[config.mk]
export PLATFORM = ihp-sg13g2
export DESIGN_NAME = phase_sequencer_flat
export DESIGN_NICKNAME = d
export VERILOG_FILES = /design/src/rtl/phase_pkg.sv /design/src/rtl/phase_sequencer_if.sv /design/src/rtl/phase_prescaler.sv /design/src/rtl/phase_sequencer.sv /design/src/flat_wrapper.sv
export SDC_FILE = /design/constraint.sdc
export NUM_CORES = 1
export LEC_CHECK = 0
export BUFFER_PORTS_ARGS = -buffer_cell sg13g2_buf_2
export CAP_MARGIN = 20
export CORE_UTILIZATION = 38
export CTS_CLUSTER_SIZE = 8
export DETAILED_ROUTE_END_ITERATION = 8
export PLACE_DENSITY = 0.65
export SKIP_CTS_REPAIR_TIMING = 1
export SKIP_LAST_GASP = 1
export SLEW_MARGIN = 15
export SYNTH_ARGS = -nofsm -noshare
export SYNTH_HDL_FRONTEND = slang
export SYNTH_SLANG_ARGS = --single-unit
[constraint.sdc]
create_clock -name clk -period 4.1 [get_ports clk]
set_clock_uncertainty 0.15 [all_clocks]
set_input_delay 1.23 -clock clk [delete_from_list [all_inputs] [get_ports clk]]
set_output_delay 1.23 -clock clk [all_outputs]
set_load 0.03 [all_outputs]
[src/rtl/phase_pkg.sv]
// Shared definitions for the instruction-phase sequencer.
//   state_t   : sequencer control states (IDLE, RUN, STEP)
//   PH_*      : one-hot phase encodings {WB,EX,DE,FE}, PH_NONE when idle
//   next_phase: rotation FE->DE->EX->WB->FE
package phase_pkg;

    typedef enum logic [1:0] {
        IDLE = 2'd0,
        RUN  = 2'd1,
        STEP = 2'd2
    } state_t;

    localparam logic [3:0] PH_NONE = 4'b0000;
    localparam logic [3:0] PH_FE   = 4'b0001;
    localparam logic [3:0] PH_DE   = 4'b0010;
    localparam logic [3:0] PH_EX   = 4'b0100;
    localparam logic [3:0] PH_WB   = 4'b1000;

    // Rotate left by one; WB wraps back to FE.
    function automatic logic [3:0] next_phase(input logic [3:0] ph);
        return {ph[2:0], ph[3]};
    endfunction

endpackage

[src/rtl/phase_sequencer_if.sv]
// Control/status bundle between the sequencer and its controller.
//   run_i        : level, continuous execution request
//   step_i       : pulse, single-instruction request
//   div_i        : clocks per phase minus 1
//   phase_o      : one-hot {WB,EX,DE,FE}, zero in IDLE
//   phase_last_o : final clock of current phase
//   instr_done_o : final clock of WB
//   instr_cnt_o  : retired instruction count (wraps)
//   busy_o       : sequencer in RUN or STEP
// master: controller side, slave: sequencer side.
interface phase_sequencer_if #(
    parameter int DIV_W = 8,
    parameter int CNT_W = 16
);
    logic             run_i;
    logic             step_i;
    logic [DIV_W-1:0] div_i;
    logic [3:0]       phase_o;
    logic             phase_last_o;
    logic             instr_done_o;
    logic [CNT_W-1:0] instr_cnt_o;
    logic             busy_o;

    modport master (
        output run_i, step_i, div_i,
        input  phase_o, phase_last_o, instr_done_o, instr_cnt_o, busy_o
    );

    modport slave (
        input  run_i, step_i, div_i,
        output phase_o, phase_last_o, instr_done_o, instr_cnt_o, busy_o
    );
endinterface

[src/rtl/phase_prescaler.sv]
// Clock-per-phase prescaler.
//   clk, rst_n : clock, synchronous active-low reset
//   load       : latch div_i into div_q and restart the count
//   en         : counting enabled (sequencer not idle); counter held at 0 otherwise
//   div_i      : clocks per phase minus 1
//   tick       : high on the final clock of a phase (pre == div_q while enabled)
module phase_prescaler #(
    parameter int DIV_W = 8
) (
    input  logic             clk,
    input  logic             rst_n,
    input  logic             load,
    input  logic             en,
    input  logic [DIV_W-1:0] div_i,
    output logic             tick
);

    logic [DIV_W-1:0] pre;
    logic [DIV_W-1:0] div_q;

    always_ff @(posedge clk) begin
        if (!rst_n) begin
            pre   <= '0;
            div_q <= '0;
        end else if (load) begin
            div_q <= div_i;
            pre   <= '0;
        end else if (!en) begin
            pre   <= '0;
        end else if (pre == div_q) begin
            pre   <= '0;
        end else begin
            pre   <= pre + 1'b1;
        end
    end

    assign tick = en && (pre == div_q);

endmodule

[src/rtl/phase_sequencer.sv]
// Instruction-phase sequencer: turns the system clock into one-hot
// FETCH/DECODE/EXECUTE/WRITEBACK phase enables with a programmable
// prescaler, run/single-step control and a retired-instruction counter.
//   clk   : system clock (rising edge)
//   rst_n : synchronous active-low reset
//   bus   : phase_sequencer_if slave (run/step/div in, phase/status out)
module phase_sequencer
    import phase_pkg::*;
#(
    parameter int DIV_W = 8,
    parameter int CNT_W = 16
) (
    input  logic              clk,
    input  logic              rst_n,
    phase_sequencer_if.slave  bus
);

    state_t           state;
    logic [3:0]       phase_q;
    logic [CNT_W-1:0] cnt_q;
    logic             tick;
    logic             active;
    logic             done;
    logic             load;

    assign active = (state != IDLE);
    assign done   = tick && (phase_q == PH_WB);

    // div_i is captured only when an instruction starts: leaving IDLE,
    // or at a RUN instruction boundary where execution continues.
    always_comb begin
        load = 1'b0;
        unique case (state)
            IDLE:    load = bus.run_i || bus.step_i;
            RUN:     load = done && bus.run_i;
            default: load = 1'b0;
        endcase
    end

    phase_prescaler #(
        .DIV_W (DIV_W)
    ) u_prescaler (
        .clk   (clk),
        .rst_n (rst_n),
        .load  (load),
        .en    (active),
        .div_i (bus.div_i),
        .tick  (tick)
    );

    always_ff @(posedge clk) begin
        if (!rst_n) begin
            state   <= IDLE;
            phase_q <= PH_NONE;
            cnt_q   <= '0;
        end else begin
            if (done) begin
                cnt_q <= cnt_q + 1'b1;
            end
            unique case (state)
                IDLE: begin
                    if (bus.run_i) begin
                        state   <= RUN;
                        phase_q <= PH_FE;
                    end else if (bus.step_i) begin
                        state   <= STEP;
                        phase_q <= PH_FE;
                    end else begin
                        phase_q <= PH_NONE;
                    end
                end
                RUN: begin
                    if (done && !bus.run_i) begin
                        state   <= IDLE;
                        phase_q <= PH_NONE;
                    end else if (tick) begin
                        phase_q <= next_phase(phase_q);
                    end
                end
                STEP: begin
                    if (done) begin
                        state   <= IDLE;
                        phase_q <= PH_NONE;
                    end else if (tick) begin
                        phase_q <= next_phase(phase_q);
                    end
                end
                default: begin
                    state   <= IDLE;
                    phase_q <= PH_NONE;
                end
            endcase
        end
    end

    assign bus.phase_o      = phase_q;
    assign bus.phase_last_o = tick;
    assign bus.instr_done_o = done;
    assign bus.instr_cnt_o  = cnt_q;
    assign bus.busy_o       = active;

endmodule
[src/flat_wrapper.sv]
// flat-port wrapper written by rule: the top's interface ports become plain ports
module phase_sequencer_flat import phase_pkg::*;
#(
    parameter int DIV_W = 8,
    parameter int CNT_W = 16
)
  (clk, rst_n, bus_run_i, bus_step_i, bus_div_i, bus_phase_o, bus_phase_last_o, bus_instr_done_o, bus_instr_cnt_o, bus_busy_o);
  phase_sequencer_if #(.DIV_W(DIV_W), .CNT_W(CNT_W)) bus_i ();
  input  logic clk;
  input  logic rst_n;
  input wire logic [$bits(bus_i.run_i)-1:0] bus_run_i;
  input wire logic [$bits(bus_i.step_i)-1:0] bus_step_i;
  input wire logic [$bits(bus_i.div_i)-1:0] bus_div_i;
  output wire logic [$bits(bus_i.phase_o)-1:0] bus_phase_o;
  output wire logic [$bits(bus_i.phase_last_o)-1:0] bus_phase_last_o;
  output wire logic [$bits(bus_i.instr_done_o)-1:0] bus_instr_done_o;
  output wire logic [$bits(bus_i.instr_cnt_o)-1:0] bus_instr_cnt_o;
  output wire logic [$bits(bus_i.busy_o)-1:0] bus_busy_o;
  assign bus_i.run_i = bus_run_i;
  assign bus_i.step_i = bus_step_i;
  assign bus_i.div_i = bus_div_i;
  assign bus_phase_o = bus_i.phase_o;
  assign bus_phase_last_o = bus_i.phase_last_o;
  assign bus_instr_done_o = bus_i.instr_done_o;
  assign bus_instr_cnt_o = bus_i.instr_cnt_o;
  assign bus_busy_o = bus_i.busy_o;
  phase_sequencer #(.DIV_W(DIV_W), .CNT_W(CNT_W)) u_core (.clk(clk), .rst_n(rst_n), .bus(bus_i));
endmodule
==> impl_metrics.py, run 1 <==
metrics = {
    "run_status": {
        "outcome": "finished, final reports clean",
    },
    "placement": {
        "place_area_sq_mm": 0.00422,
        "post-dp-hpwl_um": 4930,
        "gp_congestion": 0.507,
        "io_buffers": 34,
    },
    "timing": {
        "slew_headroom": 0.817,
        "drv_fanout": 0,
        "setup_viol": 0,
        "tightest_slew_ns": 0.460,
        "finalHoldViolCount": 0,
        "finalCriticalPeriod_ns": 2.72,
        "tns_ns": 0,
        "max_freq_mhz": 367,
        "rsz0062_at_grt": "false",
        "finalMaxSlewViolations": 0,
        "post-route-period-util": 0.664,
    },
    "power": {
        "peakVddDrop_mv": 1.28,
        "p_per_area_mw_per_mm2": 170,
        "p_leak_nw": 322,
    },
    "route": {
        "dr.pass1.iters": 4,
        "drc": 0,
        "ant_nets": 0,
        "wirelength_um": 6300,
        "viasPerCell": 5.50,
        "wl_per_cell_um": 21.1,
        "initialDrtViolationCount": 130,
        "vias": 1644,
    },
    "layout": {
        "finalInstanceArea_sq_mm": 0.00436,
        "final-seq-area_sq_mm": 0.00186,
        "final_nets": 311,
        "drive_gt1_frac": 0.154,
        "multi_input_area_sq_mm": 0.00169,
        "nFillCells": 576,
        "antennaDiodeCount": 0,
        "area_delta_synth_final_pct": 17.7,
    },
    "synthesis": {
        "syn_inst": 222,
        "synth_cell_type_count": 30,
        "yosysWarnings": 1,
        "synth_seq_cells": 38,
        "yosysSeqAreaShare": 0.502,
        "syn_area_per_cell_sq_um": 16.7,
        "syn_area_sq_mm": 0.00371,
    },
    "worst_setup_path": {
        "start_kind": "flip-flop",
        "endpoint_kind": "primary output",
        "required_ns": 2.72,
        "max_stage_delay_ns": 0.29,
        "crit_start": "u_core.u_prescaler.pre[1]",
        "crit_arrival_ns": 1.34,
        "reg2reg_depth": 6,
        "r2r_start": "u_core.u_prescaler.pre[0]",
        "cp_top_family": "simple AND/OR/NAND/NOR gates",
        "rrSetupSlack_ns": 2.40,
        "path_cells": "xnor2_1 > nand4_1 > nor4_2 > buf_2",
        "path_max_fanout": 4,
        "regToRegEndpoint": "u_core.bus.instr_cnt_o[11]",
        "path_buf_inv": 1,
        "crit_type": "flip-flop to primary output",
        "slowest_stage": "nand4_1",
    },
    "grt": {
        "grt_pass1_wl_um": 10200,
        "grt_pass1_vias": 1762,
        "antenna_found_initial": 0,
        "grt_start_max_net_pins": 9,
        "grt_use_total": 0.0513,
        "grt_overflow_total": 0,
    },
    "clock_network": {
        "cts_buffer_depth": 2,
        "clk_latency_ns": 0.22,
        "path_clk_slew_ns": 0.04,
        "cts_max_level": 3,
        "cts_root_buf": "buf_4",
        "numCtsBuffers": 9,
        "cts_tree": "built",
        "clock_sinks": 38,
    },
    "hold_path": {
        "hold_path_end": "u_core.u_prescaler.div_q[3]",
        "hold_path_depth": 2,
        "min_from": "u_core.u_prescaler.div_q[3]",
        "hp-class": "flip-flop to flip-flop",
    },
    "floorplanning": {
        "die_w_um": 134,
        "ios": 35,
        "nWellTaps": 0,
        "core_sq_mm": 0.00930,
        "fp.dieArea_sq_mm": 0.0179,
        "fp.dieH_um": 134,
        "initial_core_util": 0.399,
        "row_count": 25,
    },
    "run": {
        "cap_violations": 0,
    },
}
-- synth_stat cells --
library cell	number	area, sq um
and2_1	8	72.6
a21o_1	2	25.4
nor2b_1	2	18.1
nor4_2	2	43.5
o21ai_1	15	136
buf_4	1	14.5
nor4_1	2	21.8
nand4_1	8	87.1
and3_1	2	25.4
a221oi_1	1	14.5
inv_1	8	43.5
nor3_1	6	54.4
nand3_1	21	191
buf_1	7	50.8
nand2b_1	1	9.07
mux2_1	6	109
and4_1	3	43.5
xnor2_1	15	218
a22oi_1	1	10.8
a21oi_1	18	163
nor2_2	1	10.9
buf_8	1	23.6
or4_1	1	14.5
nand2_1	13	94.3
xor2_1	5	72.6
buf_2	2	18.1
tiehi	1	7.26
dfrbpq_1	38	1860
nor2_1	26	189
or3_1	5	63.5
-- cell families (layout without fill, tap and decap cells) --
| family | Yosys count | in the layout | synth area share |
|---|---|---|---|
| simple gates | 101 | 101 | 0.253 |
| other cells | 1 | 38 | 0.00196 |
| compound gates | 37 | 37 | 0.0945 |
| mux | 6 | 6 | 0.0294 |
| buf+inv | 19 | 59 | 0.0406 |
| xor+xnor | 20 | 20 | 0.0783 |
| flops | 38 | 38 | 0.502 |
-- cell type report --
cell class	instances	area share
multi-input cells	164	0.387
inverters	8	0.00998
repair buffers	40	0.0807
clock inverters	2	0.00250
tie cells	38	0.0632
clock buffers	9	0.0300
flip-flops and latches	38	0.427
-- placed cells by master, fill, tap and decap left out --
cell      count
a21o_1        2
nor4_2        2
or3_1         5
inv_1        10
nor3_1        6
and4_1        3
nor2b_1       2
or4_1         1
and2_1        8
tiehi        38
nor2_1       26
o21ai_1      15
xor2_1        5
mux2_1        6
nand2b_1      1
a21oi_1      18
nor2_2        1
nand2_1      13
a221oi_1      1
nor4_1        2
buf_1         6
nand4_1       8
nand3_1      21
xnor2_1      15
buf_2        34
buf_4         9
and3_1        2
dfrbpq_1     38
a22oi_1       1
-- where the power goes --
group          internal [mW]  switching [mW]  total (mW)
registers              0.513         0.00629       0.519
logic                 0.0186          0.0399      0.0585
clock network         0.0818          0.0815       0.164
-- sequential cells by signal, indices dropped and copies added (netlist names) --
| name | cells |
|---|---|
| u_core.u_prescaler.pre | 8 |
| u_core.bus.instr_cnt_o | 16 |
| u_core.bus.phase_o | 4 |
| u_core.u_prescaler.div_q | 8 |
| u_core.state | 2 |
-- stage by stage --
step	util	hold slack, ns	instances	power (mW)	setup slack (ns)
floorplan	-	0.142	259	0.567	1.73
global placement	0.454	0.156	288	0.582	1.68
detailed placement	0.454	0.160	288	0.583	1.63
CTS	0.469	0.171	299	0.748	1.37
global route	0.469	0.200	299	0.772	1.23
finish	0.469	0.167	299	0.741	1.38
-- layer usage --
metal / vias to the layer above / global-route usage / wire [um]
Metal5: - / 0 / 0
Metal2: 718 / 0.125 / 3410
Metal1: 918 / - / -
Metal3: 8 / 0.0845 / 2840
Metal4: 0 / 0 / 47
-- worst min-delay path: stages (launching register included) --
cell      delay [ns]
dfrbpq_1        0.19
nand3_1         0.04
a21oi_1         0.05
-- how the worst max path moves through the flow --
stage                             endpoint  depth (start not counted)
after detailed placement  bus_instr_done_o                          4
after global placement    bus_instr_done_o                          4
final                     bus_instr_done_o                          4
after CTS                 bus_instr_done_o                          4
after floorplan           bus_phase_last_o                          5
after global routing      bus_instr_done_o                          4
Note: power is estimated with default switching activity, not from simulation.
==> inputs of run 2 (changes only) <==
PLACE_DENSITY = 0.67   (was 0.65)
clock period = 2.2 ns   (was 4.1 ns; I/O delays follow)
==> run 2 against run 1 <==
Clock power is 85% higher. Critical endpoint is now bus_phase_last_o. Via count is 1.8% higher. Setup slack worse by 1.2 ns. Largest power group unchanged. Global-route usage is 0.086 points higher.
==> impl_metrics.py, run 2 (synthesized netlist as in run 1, its figures left out) <==
metrics = {
    "layout": {
        "antennaDiodeCount": 0,
        "largest_register_ffs": 16,
        "final_nets": 315,
        "area_delta_synth_final_pct": 18.5,
        "drive_gt1_frac": 0.152,
        "final_cell_mix": "38 x dfrbpq_1, 38 x tiehi, 34 x buf_2",
        "layoutNonFillerInstCount": 303,
    },
    "worst_setup_path": {
        "cp_top_family": "simple AND/OR/NAND/NOR gates",
        "rrSetupSlack_ns": 0.48,
        "path_cells": "xnor2_1 > and4_1 > nand2_1 > nor2_1 > buf_2",
        "start_kind": "flip-flop",
        "required_ns": 1.39,
        "slowest_stage": "and4_1",
        "path_max_fanout": 8,
        "crit_arrival_ns": 1.26,
        "crit_type": "flip-flop to primary output",
        "reg2reg_depth": 6,
        "path_buf_inv": 1,
        "max_stage_delay_ns": 0.28,
        "regToRegEndpoint": "u_core.bus.instr_cnt_o[11]",
        "endpoint_kind": "primary output",
        "r2r_start": "u_core.u_prescaler.pre[5]",
    },
    "clock_network": {
        "path_clk_slew_ns": 0.04,
        "numCtsBuffers": 9,
        "cts_buffer_depth": 2,
        "cts_root_buf": "buf_4",
        "clk_latency_ns": 0.22,
        "cts_tree": "built",
        "clock_sinks": 38,
        "cts_max_level": 3,
    },
    "grt": {
        "grt_pass1_wl_um": 10300,
        "grt_start_max_net_pins": 9,
        "antenna_found_initial": 0,
        "grt_use_total": 0.0522,
        "grt_overflow_total": 0,
        "grt_pass1_vias": 1750,
    },
    "floorplanning": {
        "nWellTaps": 0,
        "die_w_um": 134,
        "fp.dieArea_sq_mm": 0.0179,
        "ios": 35,
        "fp.dieH_um": 134,
        "core_sq_mm": 0.00930,
        "initial_core_util": 0.399,
        "row_count": 25,
    },
    "timing": {
        "rsz0062_at_grt": "false",
        "finalHoldViolCount": 0,
        "setup_ws_ns": 0.130,
        "post-route-period-util": 0.941,
        "finalMaxSlewViolations": 0,
        "tns_ns": 0,
        "max_freq_mhz": 483,
        "drv_fanout": 0,
        "tightest_slew_ns": 0.389,
        "slew_headroom": 0.845,
        "finalCriticalPeriod_ns": 2.07,
        "setup_viol": 0,
    },
    "route": {
        "drc": 0,
        "viasPerCell": 5.52,
        "wirelength_um": 6230,
        "wl_metal2_um": 3300,
        "wl_per_cell_um": 20.5,
        "ant_nets": 0,
        "wl_metal3_um": 2870,
        "dr_wl_metal4_um": 61,
        "dr.pass1.iters": 4,
        "vias": 1674,
        "initialDrtViolationCount": 96,
    },
    "placement": {
        "io_buffers": 34,
        "gp_congestion": 0.483,
        "post-dp-hpwl_um": 4910,
        "pre_cts_slack_ns": 0.381,
        "dp_cells": 292,
    },
    "hold_path": {
        "hold_path_end": "u_core.u_prescaler.div_q[7]",
        "hold_path_depth": 2,
        "min_from": "u_core.u_prescaler.div_q[7]",
        "hp-class": "flip-flop to flip-flop",
    },
    "run": {
        "cap_violations": 0,
    },
    "power": {
        "peakVddDrop_mv": 2.24,
        "p_leak_nw": 318,
        "p_per_area_mw_per_mm2": 315,
    },
    "run_status": {
        "outcome": "finished, final reports clean",
    },
}
-- run 2: stage by stage --
| step | cell area (sq um) | utilization | power, mW | hold WS [ns] |
|---|---|---|---|---|
| global placement | 4250 | 0.457 | 1.09 | 0.156 |
| global route | 4390 | 0.472 | 1.44 | 0.197 |
| floorplan | 3980 | - | 1.06 | 0.142 |
| finish | 4390 | 0.472 | 1.38 | 0.175 |
| CTS | 4390 | 0.472 | 1.40 | 0.179 |
| detailed placement | 4250 | 0.457 | 1.09 | 0.167 |
-- run 2: how the worst max path moves through the flow --
| stage | start | to | cells after the start |
|---|---|---|---|
| finish | u_core.u_prescaler.pre[5] | bus_phase_last_o | 5 |
| global route | u_core.u_prescaler.pre[1] | bus_instr_done_o | 4 |
| CTS | u_core.u_prescaler.pre[0] | bus_phase_last_o | 5 |
| detailed placement | u_core.u_prescaler.pre[0] | bus_phase_last_o | 5 |
| global placement | u_core.u_prescaler.pre[0] | bus_phase_last_o | 5 |
| floorplan | u_core.u_prescaler.pre[0] | bus_phase_last_o | 5 |
-- run 2: cell type report --
type / count / area, sq um
inverter: 8 / 43.5
timing repair buffer: 44 / 381
tie: 38 / 276
clock inverter: 2 / 10.9
sequential: 38 / 1860
fill: 579 / 4910
clock buffer: 9 / 131
multi-input combinational: 164 / 1690
-- run 2: where the power goes --
| group | switching, mW | internal (mW) |
|---|---|---|
| Sequential | 0.0119 | 0.955 |
| Combinational | 0.0748 | 0.0371 |
| Clock | 0.150 | 0.152 |
-- run 2: layer usage --
metal | vias up | part of all wire | global-route usage
Metal5 | - | 0 | 0
Metal4 | 0 | 0.0098 | 0
Metal3 | 11 | 0.46 | 0.0859
Metal2 | 742 | 0.53 | 0.127
Metal1 | 921 | - | -
-- run 2: worst reg2reg max path: stages (launching register included) --
cell and delay, ns:
dfrbpq_1 0.23, xnor2_1 0.15, nand4_1 0.23, or4_1 0.35
buf_1 0.18, nor3_1 0.13, mux2_1 0.19
==> inputs of run 3 (changes only) <==
PLACE_DENSITY = 0.66   (was 0.67)
==> run 3 against run 2 <==
Hold slack got worse by 0.0038 ns. Clock-buffer cell count did not move. Non-clock buffer count rose by 2. Global-route usage barely moved. Core utilization rose by 0.27 points. Setup slack improved by 0.027 ns. Fmax rose by 1.3%. First-iteration DRC count rose by 44%. Cell area rose by 0.58%. Combinational power rose by 8%. Clock power rose by 3%. Sequential power barely moved. Critical path type unchanged. Critical endpoint is now bus_instr_done_o. Largest power group unchanged.
==> impl_metrics.py, run 3 (synthesized netlist as in run 1, its figures left out) <==
metrics = {
    "run_status": {
        "outcome": "finished, final reports clean",
    },
    "grt": {
        "grt_use_total": 0.0517,
        "grt_start_max_net_pins": 9,
        "antenna_found_initial": 0,
        "grt_pass1_vias": 1767,
        "grt_pass1_wl_um": 10300,
        "grt_overflow_total": 0,
    },
    "clock_network": {
        "path_clk_slew_ns": 0.04,
        "numCtsBuffers": 9,
        "clock_sinks": 38,
        "clk_latency_ns": 0.23,
        "cts_max_level": 3,
        "cts_buffer_depth": 2,
        "cts_tree": "built",
        "cts_root_buf": "buf_4",
    },
    "worst_setup_path": {
        "start_kind": "flip-flop",
        "path_buf_inv": 2,
        "path_max_fanout": 5,
        "required_ns": 1.39,
        "crit_arrival_ns": 1.23,
        "path_cells": "xnor2_1 > nand4_1 > buf_2 > nor4_2 > buf_2",
        "slowest_stage": "dfrbpq_1",
        "endpoint_kind": "primary output",
        "path_common_cell": "buf_2",
        "max_stage_delay_ns": 0.24,
        "cp_top_family": "simple AND/OR/NAND/NOR gates",
        "crit_type": "flip-flop to primary output",
    },
    "layout": {
        "largest_register_ffs": 16,
        "antennaDiodeCount": 0,
        "final_cell_mix": "38 x dfrbpq_1, 38 x tiehi, 36 x buf_2",
        "drive_gt1_frac": 0.167,
        "area_delta_synth_final_pct": 19.1,
        "final_util": 0.475,
        "finalInstanceArea_sq_mm": 0.00442,
        "final_nets": 317,
    },
    "floorplanning": {
        "ios": 35,
        "core_sq_mm": 0.00930,
        "row_count": 25,
        "die_w_um": 134,
        "fp.dieArea_sq_mm": 0.0179,
        "nWellTaps": 0,
        "initial_core_util": 0.399,
        "fp.dieH_um": 134,
    },
    "placement": {
        "gp_congestion": 0.511,
        "io_buffers": 34,
        "post-dp-hpwl_um": 4980,
        "place_area_sq_mm": 0.00423,
        "pre_cts_slack_ns": 0.285,
    },
    "timing": {
        "setup_viol": 0,
        "max_freq_mhz": 489,
        "tns_ns": 0,
        "rsz0062_at_grt": "false",
        "drv_fanout": 0,
        "finalHoldViolCount": 0,
        "setup_ws_ns": 0.157,
        "slew_headroom": 0.856,
        "finalCriticalPeriod_ns": 2.04,
        "finalMaxSlewViolations": 0,
        "tightest_slew_ns": 0.361,
        "post-route-period-util": 0.929,
    },
    "route": {
        "dr_wl_metal4_um": 53,
        "wl_per_cell_um": 20.9,
        "wirelength_um": 6370,
        "viasPerCell": 5.61,
        "wl_metal3_um": 2890,
        "ant_nets": 0,
        "initialDrtViolationCount": 138,
        "drc": 0,
        "wl_metal2_um": 3420,
        "dr.pass1.iters": 4,
        "vias": 1712,
    },
    "power": {
        "peakVddDrop_mv": 3.70,
        "finalPower_mw": 1.40,
        "p_per_area_mw_per_mm2": 317,
        "p_leak_nw": 315,
    },
    "hold_path": {
        "hp-class": "flip-flop to flip-flop",
    },
    "run": {
        "cap_violations": 0,
    },
}
## run 3: cell type report
type                            count  area (sq um)
Multi-Input combinational cell    164          1690
Clock buffer                        9           131
Fill cell                         593          4880
Timing Repair Buffer               46           399
Clock inverter                      2          10.9
Sequential cell                    38          1860
Inverter                            8          43.5
Tie cell                           38           276
## run 3: worst paths after layout
path | start | endpoint | cells after the start | slack, ns
worst max-delay path | u_core.u_prescaler.pre[4] | bus_instr_done_o | 5 | 0.16
worst min-delay path | u_core.u_prescaler.div_q[0] | u_core.u_prescaler.div_q[0] | 2 | 0.17
worst max register to register | u_core.u_prescaler.pre[4] | u_core.bus.instr_cnt_o[11] | 6 | 0.45
worst min register to register | u_core.u_prescaler.div_q[0] | u_core.u_prescaler.div_q[0] | 2 | 0.17
## run 3: per-layer routing
layer | share of wire | global-route usage
Metal4 | 0.0083 | 0
Metal3 | 0.45 | 0.0807
Metal2 | 0.54 | 0.132
Metal5 | 0.0020 | 0
## run 3: report_power, final
group / total, mW / internal, mW / switching (mW)
Clock: 0.311 / 0.152 / 0.158
Sequential: 0.966 / 0.955 / 0.0112
Combinational: 0.121 / 0.0426 / 0.0783
## run 3: worst min-delay path, cell delays in order, from the launching register on
cell	delay, ns
dfrbpq_1	0.19
nand3_1	0.04
a21oi_1	0.05
## run 3: metrics by stage
step	std cells	hold WS, ns
floorplan	259	0.142
global placement	290	0.159
detailed placement	290	0.161
CTS	301	0.173
global route	305	0.195
finish	305	0.171
